### src/rtl/cdb_arbiter_if.sv
// Result handshakes from the ALU and load/store buffer into the CDB arbiter,
// plus the registered CDB broadcast and the sticky NULL-tag flag.
interface cdb_arbiter_if #(
  parameter int WORD_WIDTH = 32,
  parameter int TAG_WIDTH  = 4
);
  logic                  alu_valid_in;
  logic [WORD_WIDTH-1:0] alu_result_in;
  logic [TAG_WIDTH-1:0]  alu_tag_in;
  logic                  alu_ready_out;

  logic                  lsb_valid_in;
  logic [WORD_WIDTH-1:0] lsb_result_in;
  logic [TAG_WIDTH-1:0]  lsb_tag_in;
  logic                  lsb_ready_out;

  logic                  cdb_valid_out;
  logic [WORD_WIDTH-1:0] cdb_result_out;
  logic [TAG_WIDTH-1:0]  cdb_tag_out;
  logic                  cdb_src_out;
  logic                  err_null_tag_out;

  // Arbiter side.
  modport slave (
    input  alu_valid_in, alu_result_in, alu_tag_in,
    input  lsb_valid_in, lsb_result_in, lsb_tag_in,
    output alu_ready_out, lsb_ready_out,
    output cdb_valid_out, cdb_result_out, cdb_tag_out, cdb_src_out,
    output err_null_tag_out
  );

  // Producer / snooper side.
  modport master (
    output alu_valid_in, alu_result_in, alu_tag_in,
    output lsb_valid_in, lsb_result_in, lsb_tag_in,
    input  alu_ready_out, lsb_ready_out,
    input  cdb_valid_out, cdb_result_out, cdb_tag_out, cdb_src_out,
    input  err_null_tag_out
  );
endinterface

### src/rtl/cdb_arbiter.sv
// Round-robin arbiter sharing the ROB's single CDB broadcast port between the
// ALU and the load/store buffer; each producer feeds a one-entry holding register.
module cdb_arbiter #(
  parameter int WORD_WIDTH = 32,
  parameter int TAG_WIDTH  = 4
) (
  input  logic          clk,
  input  logic          rst,
  input  logic          flush,
  cdb_arbiter_if.slave  bus
);

  typedef enum logic {
    SRC_ALU = 1'b0,
    SRC_LSB = 1'b1
  } src_e;

  // Handshake: a result moves into its holding register at the rising edge
  // where valid and ready are both 1. Ready never looks at valid; the producer
  // keeps valid/result/tag stable until that edge. A held entry may drain and
  // refill at the same edge, so ready stays high while the entry is granted.

  logic                  alu_hv_q, lsb_hv_q;
  logic [WORD_WIDTH-1:0] alu_data_q, lsb_data_q;
  logic [TAG_WIDTH-1:0]  alu_tag_q, lsb_tag_q;
  src_e                  last_q;

  logic                  cdb_valid_q;
  logic [WORD_WIDTH-1:0] cdb_result_q;
  logic [TAG_WIDTH-1:0]  cdb_tag_q;
  src_e                  cdb_src_q;
  logic                  err_q;

  logic                  grant_alu, grant_lsb, grant_any;
  src_e                  grant_src;
  logic [WORD_WIDTH-1:0] grant_data;
  logic [TAG_WIDTH-1:0]  grant_tag;
  logic                  alu_ready, lsb_ready;
  logic                  alu_take, lsb_take;
  logic                  alu_null, lsb_null;

  always_comb begin
    grant_alu  = 1'b0;
    grant_lsb  = 1'b0;
    grant_src  = SRC_ALU;
    grant_data = alu_data_q;
    grant_tag  = alu_tag_q;

    // On a tie the source that did not broadcast last wins.
    if (alu_hv_q && lsb_hv_q) begin
      grant_alu = (last_q == SRC_LSB);
      grant_lsb = (last_q == SRC_ALU);
    end else begin
      grant_alu = alu_hv_q;
      grant_lsb = lsb_hv_q;
    end
    grant_any = grant_alu | grant_lsb;

    if (grant_lsb) begin
      grant_src  = SRC_LSB;
      grant_data = lsb_data_q;
      grant_tag  = lsb_tag_q;
    end

    alu_ready = rst & ~flush & (~alu_hv_q | grant_alu);
    lsb_ready = rst & ~flush & (~lsb_hv_q | grant_lsb);
    alu_take  = bus.alu_valid_in & alu_ready;
    lsb_take  = bus.lsb_valid_in & lsb_ready;
    alu_null  = (bus.alu_tag_in == '0);
    lsb_null  = (bus.lsb_tag_in == '0);
  end

  always_ff @(posedge clk or negedge rst) begin
    if (!rst) begin
      alu_hv_q     <= 1'b0;
      lsb_hv_q     <= 1'b0;
      alu_data_q   <= '0;
      lsb_data_q   <= '0;
      alu_tag_q    <= '0;
      lsb_tag_q    <= '0;
      last_q       <= SRC_LSB;
      cdb_valid_q  <= 1'b0;
      cdb_result_q <= '0;
      cdb_tag_q    <= '0;
      cdb_src_q    <= SRC_ALU;
      err_q        <= 1'b0;
    end else if (flush) begin
      alu_hv_q    <= 1'b0;
      lsb_hv_q    <= 1'b0;
      cdb_valid_q <= 1'b0;
    end else begin
      cdb_valid_q <= grant_any;
      if (grant_any) begin
        cdb_result_q <= grant_data;
        cdb_tag_q    <= grant_tag;
        cdb_src_q    <= grant_src;
        last_q       <= grant_src;
      end

      // A NULL-tag result is consumed but never occupies the holding register.
      if (alu_take && !alu_null) begin
        alu_hv_q   <= 1'b1;
        alu_data_q <= bus.alu_result_in;
        alu_tag_q  <= bus.alu_tag_in;
      end else if (grant_alu) begin
        alu_hv_q <= 1'b0;
      end

      if (lsb_take && !lsb_null) begin
        lsb_hv_q   <= 1'b1;
        lsb_data_q <= bus.lsb_result_in;
        lsb_tag_q  <= bus.lsb_tag_in;
      end else if (grant_lsb) begin
        lsb_hv_q <= 1'b0;
      end

      if ((alu_take && alu_null) || (lsb_take && lsb_null)) begin
        err_q <= 1'b1;
      end
    end
  end

  assign bus.alu_ready_out    = alu_ready;
  assign bus.lsb_ready_out    = lsb_ready;
  assign bus.cdb_valid_out    = cdb_valid_q;
  assign bus.cdb_result_out   = cdb_result_q;
  assign bus.cdb_tag_out      = cdb_tag_q;
  assign bus.cdb_src_out      = cdb_src_q;
  assign bus.err_null_tag_out = err_q;

endmodule

### src/flat_wrapper.sv
// flat-port wrapper written by rule: the top's interface ports become plain ports
module cdb_arbiter_flat 
#(
  parameter int WORD_WIDTH = 32,
  parameter int TAG_WIDTH  = 4
)
  (clk, rst, flush, bus_alu_valid_in, bus_alu_result_in, bus_alu_tag_in, bus_lsb_valid_in, bus_lsb_result_in, bus_lsb_tag_in, bus_alu_ready_out, bus_lsb_ready_out, bus_cdb_valid_out, bus_cdb_result_out, bus_cdb_tag_out, bus_cdb_src_out, bus_err_null_tag_out);
  cdb_arbiter_if #(.WORD_WIDTH(WORD_WIDTH), .TAG_WIDTH(TAG_WIDTH)) bus_i ();
  input  logic clk;
  input  logic rst;
  input  logic flush;
  input wire logic [$bits(bus_i.alu_valid_in)-1:0] bus_alu_valid_in;
  input wire logic [$bits(bus_i.alu_result_in)-1:0] bus_alu_result_in;
  input wire logic [$bits(bus_i.alu_tag_in)-1:0] bus_alu_tag_in;
  input wire logic [$bits(bus_i.lsb_valid_in)-1:0] bus_lsb_valid_in;
  input wire logic [$bits(bus_i.lsb_result_in)-1:0] bus_lsb_result_in;
  input wire logic [$bits(bus_i.lsb_tag_in)-1:0] bus_lsb_tag_in;
  output wire logic [$bits(bus_i.alu_ready_out)-1:0] bus_alu_ready_out;
  output wire logic [$bits(bus_i.lsb_ready_out)-1:0] bus_lsb_ready_out;
  output wire logic [$bits(bus_i.cdb_valid_out)-1:0] bus_cdb_valid_out;
  output wire logic [$bits(bus_i.cdb_result_out)-1:0] bus_cdb_result_out;
  output wire logic [$bits(bus_i.cdb_tag_out)-1:0] bus_cdb_tag_out;
  output wire logic [$bits(bus_i.cdb_src_out)-1:0] bus_cdb_src_out;
  output wire logic [$bits(bus_i.err_null_tag_out)-1:0] bus_err_null_tag_out;
  assign bus_i.alu_valid_in = bus_alu_valid_in;
  assign bus_i.alu_result_in = bus_alu_result_in;
  assign bus_i.alu_tag_in = bus_alu_tag_in;
  assign bus_i.lsb_valid_in = bus_lsb_valid_in;
  assign bus_i.lsb_result_in = bus_lsb_result_in;
  assign bus_i.lsb_tag_in = bus_lsb_tag_in;
  assign bus_alu_ready_out = bus_i.alu_ready_out;
  assign bus_lsb_ready_out = bus_i.lsb_ready_out;
  assign bus_cdb_valid_out = bus_i.cdb_valid_out;
  assign bus_cdb_result_out = bus_i.cdb_result_out;
  assign bus_cdb_tag_out = bus_i.cdb_tag_out;
  assign bus_cdb_src_out = bus_i.cdb_src_out;
  assign bus_err_null_tag_out = bus_i.err_null_tag_out;
  cdb_arbiter #(.WORD_WIDTH(WORD_WIDTH), .TAG_WIDTH(TAG_WIDTH)) u_core (.clk(clk), .rst(rst), .flush(flush), .bus(bus_i));
endmodule
### config.mk
export PLATFORM = ihp-sg13g2
export DESIGN_NAME = cdb_arbiter_flat
export DESIGN_NICKNAME = d
export VERILOG_FILES = /design/src/rtl/cdb_arbiter_if.sv /design/src/rtl/cdb_arbiter.sv /design/src/flat_wrapper.sv
export SDC_FILE = /design/constraint.sdc
export NUM_CORES = 1
export LEC_CHECK = 0
export BUFFER_PORTS_ARGS = -buffer_cell sg13g2_buf_2
export CAP_MARGIN = 40
export CORE_ASPECT_RATIO = 1.2
export CORE_MARGIN = 20
export CORE_UTILIZATION = 58
export DETAILED_ROUTE_END_ITERATION = 6
export HOLD_SLACK_MARGIN = 0.15
export PLACE_DENSITY = 0.87
export SLEW_MARGIN = 20
export SYNTH_ARGS = -nofsm -noshare
export SYNTH_HDL_FRONTEND = slang
export SYNTH_SLANG_ARGS = --single-unit
### constraint.sdc
create_clock -name clk -period 2.5 [get_ports clk]
set_input_delay 0.125 -clock clk [delete_from_list [all_inputs] [get_ports clk]]
set_output_delay 0.125 -clock clk [all_outputs]
set_load 0.03 [all_outputs]
==> results.md, run 1 <==
* Core area at 0.0151 sq mm
* FF+latch count, synth at 114
* Initial DRC count at 260
* Vias in the first global route at 4500
* Post-DP Area at 0.0100 sq mm
* Top-area cell type share of the netlist area at 61.8%
* Die footprint at 0.0272 sq mm
* Proportion of layout cells with a drive suffix above 1 at 24.1%
* Post-synthesis compound-gate area fraction at 4.40%
* Cell with the most instances after synthesis: dfrbpq_1
* Clock Tree Buf Depth at 3
* Setup TNS at 0 ns
* Drt pass-1 iters at 4
* Setup crit end kind: async pin
* Drt drc at 0
* Port Buffers at 117
* Net Sw Frac at 20.9%
* P&R area growth vs syn at 36.9%
* Final setup violation count at 0
* Post-DRT Antenna Nets at 0
* Storage element area at 0.00558 sq mm
* # rows at 35
* Final Cell Area at 0.0124 sq mm
* P_sw at 1150 uW
* Pins over their fanout limit at 1
* Largest family of logic cells by synthesized area: simple AND/OR/NAND/NOR gates
* Max-slew violations at 0
* Most used cell, CP: buf_1
* Multiplexer share of the synthesized area at 13.9%
* Share of total power in combinational logic at 14.6%
* Fillers at 470
* Violated checks: max-fanout violations
* Clock sinks at 114
* Mapped Nets at 476
* Initial core utilization at 60.0%
* RSZ-0062 raised after global routing: no
* Setup crit start kind: input port
* Fin. Hold Viols at 0
* PD cells at 443 mW/mm^2
* Setup WS pre-CTS at 0.746 ns
* Worst VDD drop at 8.86 mV
* Final nets at 757
* Syn. warnings at 1
* Wire per inst at 31.5 um
* Total global-route track usage at 10.9%
* Clock Root Buffer: buf_4
* CP Class: input port to async pin
* Leakage power at 0.294 uW
* Die Ht at 177 um
* Max FO, Critical Path at 8
* Ys flop type: dfrbpq_1
* # diodes at 0
* Pin count of the biggest net entering global routing at 17
* Clk pin slew, worst setup/hold paths at 0.04 ns
* Commonest cells post-synth: dfrbpq_1 (114), nand3_1 (109), mux2_1 (69), o21ai_1 (41), buf_1 (24)
* Gr ovfl total at 0
* CTS H-tree lvls at 5
* CTS tree: done
* Critical Path RT at 2.75 ns
* Yosys cell types at 20
* Tcrit/Tclk final at 68.6%
* Max incr delay on CP at 0.35 ns
* Initial antenna violation count at 0
* Gates resized, CTS repair at 0
* XOR/XNOR share of the synthesized area at 0%
* Crit path time final at 1.71 ns
* Clock share of power at 28.1%
* Top post-synthesis cells by area: dfrbpq_1 (62%), mux2_1 (14%), nand3_1 (11%)
* Area of the multi-input gates at 0.00291 sq mm
* Internal Dissipation at 4330 uW
* Gpl congestion at 0.556
* CP Data Arrival Time at 1.96 ns
* Total number of vias at 4389
* Post-synthesis sequential area ratio at 61.8%
* Worst Skew at 0.00832 ns
* Status: finished, violations left
* Die width at 154 um
* Boundary Pins at 118
* Post-synthesis simple-gate area fraction at 13.9%
* Fmax at 0.583 GHz
* Inserted Clock Buffers at 49
* Slew headroom at 88.9%
* Synth area leader: dfrbpq_1
* Hold Crit Class: input port to flip-flop
* Crit-path cells: dlygate4sd3_1 -> buf_2 -> buf_1 -> buf_1 -> buf_1 -> buf_1 -> buf_1 -> buf_1
* Synthesized area per cell at 22.6 sq um
* Worst skew pair latency at 0.43 ns
* Mapped Area at 0.00904 sq mm
* Sequential share of power at 57.3%
* Fin worst setup slack at 0.786 ns
* Critical path's slowest cell: dlygate4sd3_1
* Synth Instances at 399
* N_taps at 0
* Total Wirelength at 21.8 mm
* Vias per Instance at 6.34
* Post-DP HPWL at 14.4 mm
* First-pass GRT wire length at 32.9 mm
* Max cap viols at 0
* Worst slew pin tran at 0.278 ns
timing repair:
| action | in CTS | in global routing |
|---|---|---|
| hold buffers | 88 | 0 |
| endpoints found under the hold margin | 86 | 0 |
| setup buffers | 0 | 0 |
worst max-delay path, delay by kind of cell:
family	cells	cell delay, ns
buffers and inverters	8	1.83
logic make-up (layout without fill, tap and decap cells):
group,after synthesis,count (layout)
and+or+nand+nor,135,135
AOI/OAI and AO/OA,43,43
buffers and inverters,38,331
muxes,69,69
DFF,114,114
routing by layer:
metal	routed length, um	track usage (%)	vias to the layer above
Metal1	-	-	2118
Metal2	11700	30.0	2080
Metal3	8680	14.8	187
Metal4	1310	0.644	4
Metal5	44	0	-
per-stage QoR:
step	utilization, %	cells	total power [uW]	hold slack [ns]
finish	82.2	692	5470	0.247
global route	82.2	692	5640	0.216
floorplan	-	399	3520	0.222
detailed placement	66.4	541	3830	0.296
global placement	66.4	541	3800	0.293
CTS	82.2	692	5460	0.234
final timing paths:
| kind | from | endpoint | slack [ns] | depth (start not counted) |
|---|---|---|---|---|
| max in group clk | flush | u_core.lsb_data_q[5] | 0.90 | 8 |
| min | bus_alu_result_in[9] | u_core.alu_data_q[9] | 0.25 | 3 |
| max | rst | u_core.bus.cdb_result_out[19] | 0.79 | 8 |
| min in group asynchronous | rst | u_core.bus.err_null_tag_out | 0.47 | 3 |
| max reg2reg | u_core.alu_hv_q | u_core.lsb_tag_q[2] | 0.93 | 5 |
| min reg2reg | u_core.bus.cdb_src_out | u_core.bus.cdb_src_out | 0.31 | 2 |
cells in the final DEF (no fill, tap or decap), drive strengths merged, types with 3 or more instances in the layout:
master and count:
inv 19, dlygate4sd3 88, nor2 3, buf 224, nand4 5, dfrbpq 114
nand2 4, o21ai 41, nand3 109, nor2b 3, mux2 69
state kept, by name, indices dropped and copies added, names as in the netlist:
register and count:
u_core.alu_data_q 32, u_core.bus.cdb_result_out 32, u_core.lsb_data_q 32, u_core.alu_tag_q 4, u_core.bus.cdb_tag_out 4, u_core.lsb_tag_q 4
u_core.alu_hv_q 1, u_core.bus.cdb_src_out 1, u_core.bus.cdb_valid_out 1, u_core.bus.err_null_tag_out 1, u_core.last_q 1, u_core.lsb_hv_q 1
power groups by stage:
stage | Clock [uW] | Sequential (uW) | Combinational [uW]
after floorplan | 0 | 3250 | 270
after global placement | 0 | 3140 | 661
after detailed placement | 0 | 3150 | 678
after CTS | 1540 | 3130 | 789
after global routing | 1630 | 3160 | 851
final | 1540 | 3140 | 799
layout make-up:
| class | count | share of cell area (%) |
|---|---|---|
| Sequential cell | 114 | 45.1 |
| Timing Repair Buffer | 263 | 23.6 |
| Inverter | 5 | 0.220 |
| Clock inverter | 14 | 0.616 |
| Multi-Input combinational cell | 247 | 23.5 |
| Clock buffer | 49 | 6.92 |
Note: power is estimated with default switching activity, not from simulation.
==> run 2, diff against run 1 <==
--- a/config.mk
+++ b/config.mk
@@ -9,10 +9,10 @@
 export CAP_MARGIN = 40
 export CORE_ASPECT_RATIO = 1.2
 export CORE_MARGIN = 20
-export CORE_UTILIZATION = 58
+export CORE_UTILIZATION = 54
 export DETAILED_ROUTE_END_ITERATION = 6
 export HOLD_SLACK_MARGIN = 0.15
-export PLACE_DENSITY = 0.87
+export PLACE_DENSITY = 0.81
 export SLEW_MARGIN = 20
 export SYNTH_ARGS = -nofsm -noshare
 export SYNTH_HDL_FRONTEND = slang
==> constraint.sdc (replaced) <==
create_clock -name clk -period 1.6 [get_ports clk]
set_input_delay 0.08 -clock clk [delete_from_list [all_inputs] [get_ports clk]]
set_output_delay 0.08 -clock clk [all_outputs]
set_load 0.03 [all_outputs]
==> results.md, run 2 (synthesized netlist as in run 1, its figures left out) <==
* Status: finished, violations left
* Violated checks: max-fanout violations
* Initial antenna violation count at 0
* Critical path's slowest cell: dlygate4sd3_1
* Final Cell Area at 0.0126 sq mm
* Post-DP HPWL at 14.7 mm
* Port Buffers at 117
* Max FO, Critical Path at 8
* RSZ-0062 raised after global routing: no
* Pins over their fanout limit at 1
* Tcrit/Tclk final at 97.4%
* Worst slew pin tran at 0.367 ns
* CP startpoint: rst
* Inserted Clock Buffers at 49
* Leakage power at 0.346 uW
* Commonest non-fill, non-tap cell in the layout: buf_2
* Final setup violation count at 0
* Pin count of the biggest net entering global routing at 17
* Setup crit end kind: flip-flop
* CP Data Arrival Time at 1.87 ns
* Clk pin slew, worst setup/hold paths at 0.03 ns
* Final nets at 770
* Share of total power in combinational logic at 14.9%
* Max cap viols at 0
* Post-DP Area at 0.0101 sq mm
* # diodes at 0
* Crit-path cells: dlygate4sd3_1 -> buf_2 -> nor2b_2 -> buf_1 -> nand4_1 -> dlygate4sd3_1 -> o21ai_1 -> dlygate4sd3_1
* First-pass GRT wire length at 32.8 mm
* Clock sinks at 114
* P&R area growth vs syn at 39.1%
* Most used cell, CP: dlygate4sd3_1
* Proportion of layout cells with a drive suffix above 1 at 25.4%
* Critical Path RT at 1.92 ns
* Gates resized, CTS repair at 0
* Max incr delay on CP at 0.41 ns
* Worst skew pair latency at 0.44 ns
* CTS tree: done
* Clock Root Buffer: buf_4
* Setup WS pre-CTS at 0.252 ns
* Clock share of power at 28.1%
* Boundary Pins at 118
* Die Ht at 182 um
* Fin. Hold Viols at 0
* Utilization after layout at 78.5%
* Drt drc at 0
* Setup crit start kind: input port
* Wire per inst at 30.6 um
* Vias per Instance at 6.15
* Total Wirelength at 21.6 mm
* Worst VDD drop at 20.5 mV
* Post-CTS Setup Inserts at 0
* P_sw at 1800 uW
* Worst Skew at 0.00904 ns
* PD cells at 684 mW/mm^2
* R2r startpoint: u_core.last_q
* CTS H-tree lvls at 5
* Sequential share of power at 57.0%
* Core area at 0.0160 sq mm
* Drt pass-1 iters at 4
* Commonest non-fill, non-tap cells in the layout: buf_2 (124), dfrbpq_1 (114), nand3_1 (109), dlygate4sd3_1 (91), mux2_1 (69)
* Post-DRT Antenna Nets at 0
* Die width at 158 um
* Crit path time final at 1.56 ns
* Clock Tree Buf Depth at 3
* Total number of vias at 4339
* Internal Dissipation at 6790 uW
* Fillers at 543
* Initial DRC count at 362
* Initial core utilization at 56.5%
* Setup TNS at 0 ns
* Fmax at 0.642 GHz
* Die footprint at 0.0287 sq mm
* CP Class: input port to flip-flop
* Slew headroom at 85.4%
* # rows at 36
* Total global-route track usage at 10.3%
* Max-slew violations at 0
* Gpl congestion at 0.542
* Hold Crit Class: input port to flip-flop
* Min-Delay Startpoint: bus_lsb_result_in[15]
* Fin worst setup slack at 0.0418 ns
* Vias in the first global route at 4517
* N_taps at 0
* Net Sw Frac at 21.0%
* Gr ovfl total at 0
[run 2: changes by cell type in the layout (fill, tap and decap cells not counted), sizes merged]
cell,delta
dlygate4sd3,+3
buf,+10
[run 2: through the flow]
step           hold WS, ns  total power, uW  instances
6_report             0.191             8600        705
5_1_grt              0.163             8890        705
2_1_floorplan        0.177             5510        399
3_5_place_dp         0.269             6010        551
3_3_place_gp         0.269             5960        551
4_1_cts              0.174             8560        705
[run 2: final timing paths]
check	end	slack, ns	cells after the start
worst max-delay path	u_core.lsb_tag_q[2]	0.04	8
worst min register to register	u_core.bus.cdb_tag_out[2]	0.31	2
worst max register to register	u_core.lsb_tag_q[2]	0.07	5
worst min-delay path	u_core.lsb_data_q[15]	0.19	3
min in group asynchronous	u_core.lsb_data_q[11]	0.27	2
max in group asynchronous	u_core.alu_data_q[24]	0.40	6
[run 2: final cells by class]
cell class | instances | area (sq um) | area share [%]
clock buffer | 49 | 856 | 6.81
clock inverter | 14 | 76.2 | 0.606
sequential | 114 | 5580 | 44.4
timing repair buffer | 276 | 3120 | 24.8
multi-input combinational | 247 | 2910 | 23.1
inverter | 5 | 27.2 | 0.217
[run 2: repair_timing]
action	4_1_cts	5_1_grt
setup endpoints to repair	0	0
hold endpoints to repair	101	0
hold buffers	91	0
[run 2: power by group through the flow]
stage,Combinational (uW),Sequential [uW],Clock [uW]
final,1280,4900,2410
after global routing,1380,4950,2560
after CTS,1270,4900,2390
after detailed placement,1080,4930,0
after global placement,1050,4910,0
after floorplan,421,5080,0
[run 2: worst max-delay path, delay by kind of cell]
family	cells	cell delay (ns)
AND/OR/NAND/NOR	2	0.30
AO/OA/AOI/OAI	1	0.04
buffers and inverters	5	1.45
[run 2: routing by layer]
layer   up-vias  track usage (%)  routed length, um  part of all wire (%)
Metal3      167             14.8               8730                    40
Metal2     2025             27.0              11600                    54
Metal4        2            0.834               1200                   5.6
Metal5        -                0                 30                  0.14
Metal1     2145                -                  -                     -
==> run 3, diff against run 2 <==
--- a/config.mk
+++ b/config.mk
@@ -9,10 +9,9 @@
 export CAP_MARGIN = 40
 export CORE_ASPECT_RATIO = 1.2
 export CORE_MARGIN = 20
-export CORE_UTILIZATION = 54
+export CORE_UTILIZATION = 30
 export DETAILED_ROUTE_END_ITERATION = 6
 export HOLD_SLACK_MARGIN = 0.15
-export PLACE_DENSITY = 0.81
 export SLEW_MARGIN = 20
 export SYNTH_ARGS = -nofsm -noshare
 export SYNTH_HDL_FRONTEND = slang
==> results.md, run 3 (synthesized netlist as in run 1, its figures left out) <==
* Crit-path cells: nand3b_1 -> and4_1 -> mux2_1 -> dlygate4sd3_1
* CP Data Arrival Time at 1.62 ns
* Leakage power at 1.13 uW
* CP startpoint: u_core.last_q
* # rows at 49
* Gr ovfl total at 0
* Top Metal Used: Metal4
* Violated checks: max-fanout violations
* N_taps at 0
* Min-Delay Startpoint: bus_alu_valid_in
* Setup WS pre-CTS at 0.326 ns
* Vias in the first global route at 4425
* CP bufs+invs at 1
* Crit path time final at 1.37 ns
* Fin worst setup slack at 0.228 ns
* Commonest non-fill, non-tap cells in the layout: buf_2 (124), dfrbpq_1 (114), nand3_1 (109), dlygate4sd3_1 (84), mux2_1 (69)
* Initial antenna violation count at 0
* Status: finished, violations left
* Proportion of layout cells with a drive suffix above 1 at 25.2%
* Clk pin slew, worst setup/hold paths at 0.02 ns
* Max FO, Critical Path at 7
* Max cap viols at 0
* Gpl congestion at 0.528
* Pin count of the biggest net entering global routing at 17
* First-pass GRT wire length at 32.0 mm
* Tcrit/Tclk final at 85.8%
* Capturing point of the worst reg2reg path: u_core.lsb_data_q[22]
* CP Class: flip-flop to flip-flop
* Post-DRT Antenna Nets at 0
* Clock sinks at 114
* Metal2 wire length at 11.9 mm
* CTS tree: done
* Fmax at 0.729 GHz
* Utilization after layout at 44.5%
* Drt drc at 0
* Reg2reg setup slack at 0.23 ns
* Hold depth at 4
* Port Buffers at 117
* Worst VDD drop at 4.49 mV
* Hold Crit Class: input port to flip-flop
* Commonest non-fill, non-tap cell in the layout: buf_2
* Inserted Clock Buffers at 49
* Gates resized, CTS repair at 0
* Max-slew violations at 0
* Post-DP HPWL at 16.2 mm
* Metal3 routed WL at 9.17 mm
* Max incr delay on CP at 0.38 ns
* CTS H-tree lvls at 5
* Total number of vias at 4056
* Worst Skew at 0.00360 ns
* Die width at 198 um
* Metal4 WL at 293 um
* Slew headroom at 88.9%
* Total global-route track usage at 6.35%
* Critical Path RT at 1.84 ns
* RSZ-0062 raised after global routing: no
* Fin. Hold Viols at 0
* Placed insts at 547
* Core area at 0.0292 sq mm
* Final setup violation count at 0
* PD cells at 788 mW/mm^2
* P&R area growth vs syn at 44.1%
* Clock Root Buffer: buf_8
* Setup crit start kind: flip-flop
* Critical path's slowest cell: dlygate4sd3_1
* Total Wirelength at 21.4 mm
* Drt pass-1 iters at 4
* Hold Path End: u_core.alu_hv_q
* Die footprint at 0.0457 sq mm
* Setup crit end kind: flip-flop
* Vias per Instance at 5.84
* Final nets at 759
* Fin cells at 694
* Worst skew pair latency at 0.36 ns
* Worst slew pin tran at 0.280 ns
* Die Ht at 230 um
* Top delay family on crit path: simple AND/OR/NAND/NOR gates
* Initial core utilization at 30.9%
* Wire per inst at 30.8 um
* Initial DRC count at 183
* # diodes at 0
* Clock Tree Buf Depth at 3
* Post-DP Area at 0.0101 sq mm
* FF-to-FF path depth at 4
* Pins over their fanout limit at 1
* Boundary Pins at 118
* R2r startpoint: u_core.last_q
* Final Cell Area at 0.0130 sq mm
* Setup TNS at 0 ns
==> run 3: cell count changes in the layout (fill, tap and decap cells not counted), sizes merged <==
cell / previous run / this run
dlygate4sd3: 91 / 84
buf: 234 / 230
==> run 3: metal layers <==
metal	vias to the layer above	global-route usage, %
Metal5	-	0
Metal2	1872	16.5
Metal1	2121	-
Metal3	63	9.70
Metal4	0	0.0495
==> run 3: power by group <==
group	total [uW]	internal, uW	switching (uW)
clock network	4150	2980	1160
registers	4890	4660	237
logic	1220	604	618
==> run 3: worst max-delay path by stage <==
stage	to	cells past startpoint
after CTS	u_core.lsb_data_q[22]	4
after detailed placement	u_core.alu_data_q[15]	6
after floorplan	u_core.lsb_data_q[10]	5
final	u_core.lsb_data_q[22]	4
after global placement	u_core.alu_data_q[20]	6
after global routing	u_core.lsb_data_q[22]	4
==> run 3: through the flow <==
step	hold WS, ns	total power, uW
final	0.195	10300
after global routing	0.212	10600
after CTS	0.190	10300
after detailed placement	0.270	6000
after global placement	0.269	5980
after floorplan	0.177	5510
==> run 3: timing repair <==
| action | 4_1_cts | 5_1_grt |
|---|---|---|
| setup buffers | 0 | 0 |
| hold endpoints to repair | 85 | 0 |
| endpoints found under the setup margin | 0 | 0 |
| hold buffers | 84 | 0 |
==> run 3: area by class of cell <==
cell class,count,area (sq um)
fill,1690,16200
sequential,114,5580
timing repair buffer,265,2920
clock inverter,14,76.2
inverter,5,27.2
clock buffer,49,1500
multi-input combinational,247,2910
==> run 3: tightest hold or removal path: cells and delay by family <==
| kind | cells | cell delay (ns) |
|---|---|---|
| compound gates | 1 | 0.09 |
| buf+inv | 2 | 0.21 |
| simple gates | 1 | 0.14 |
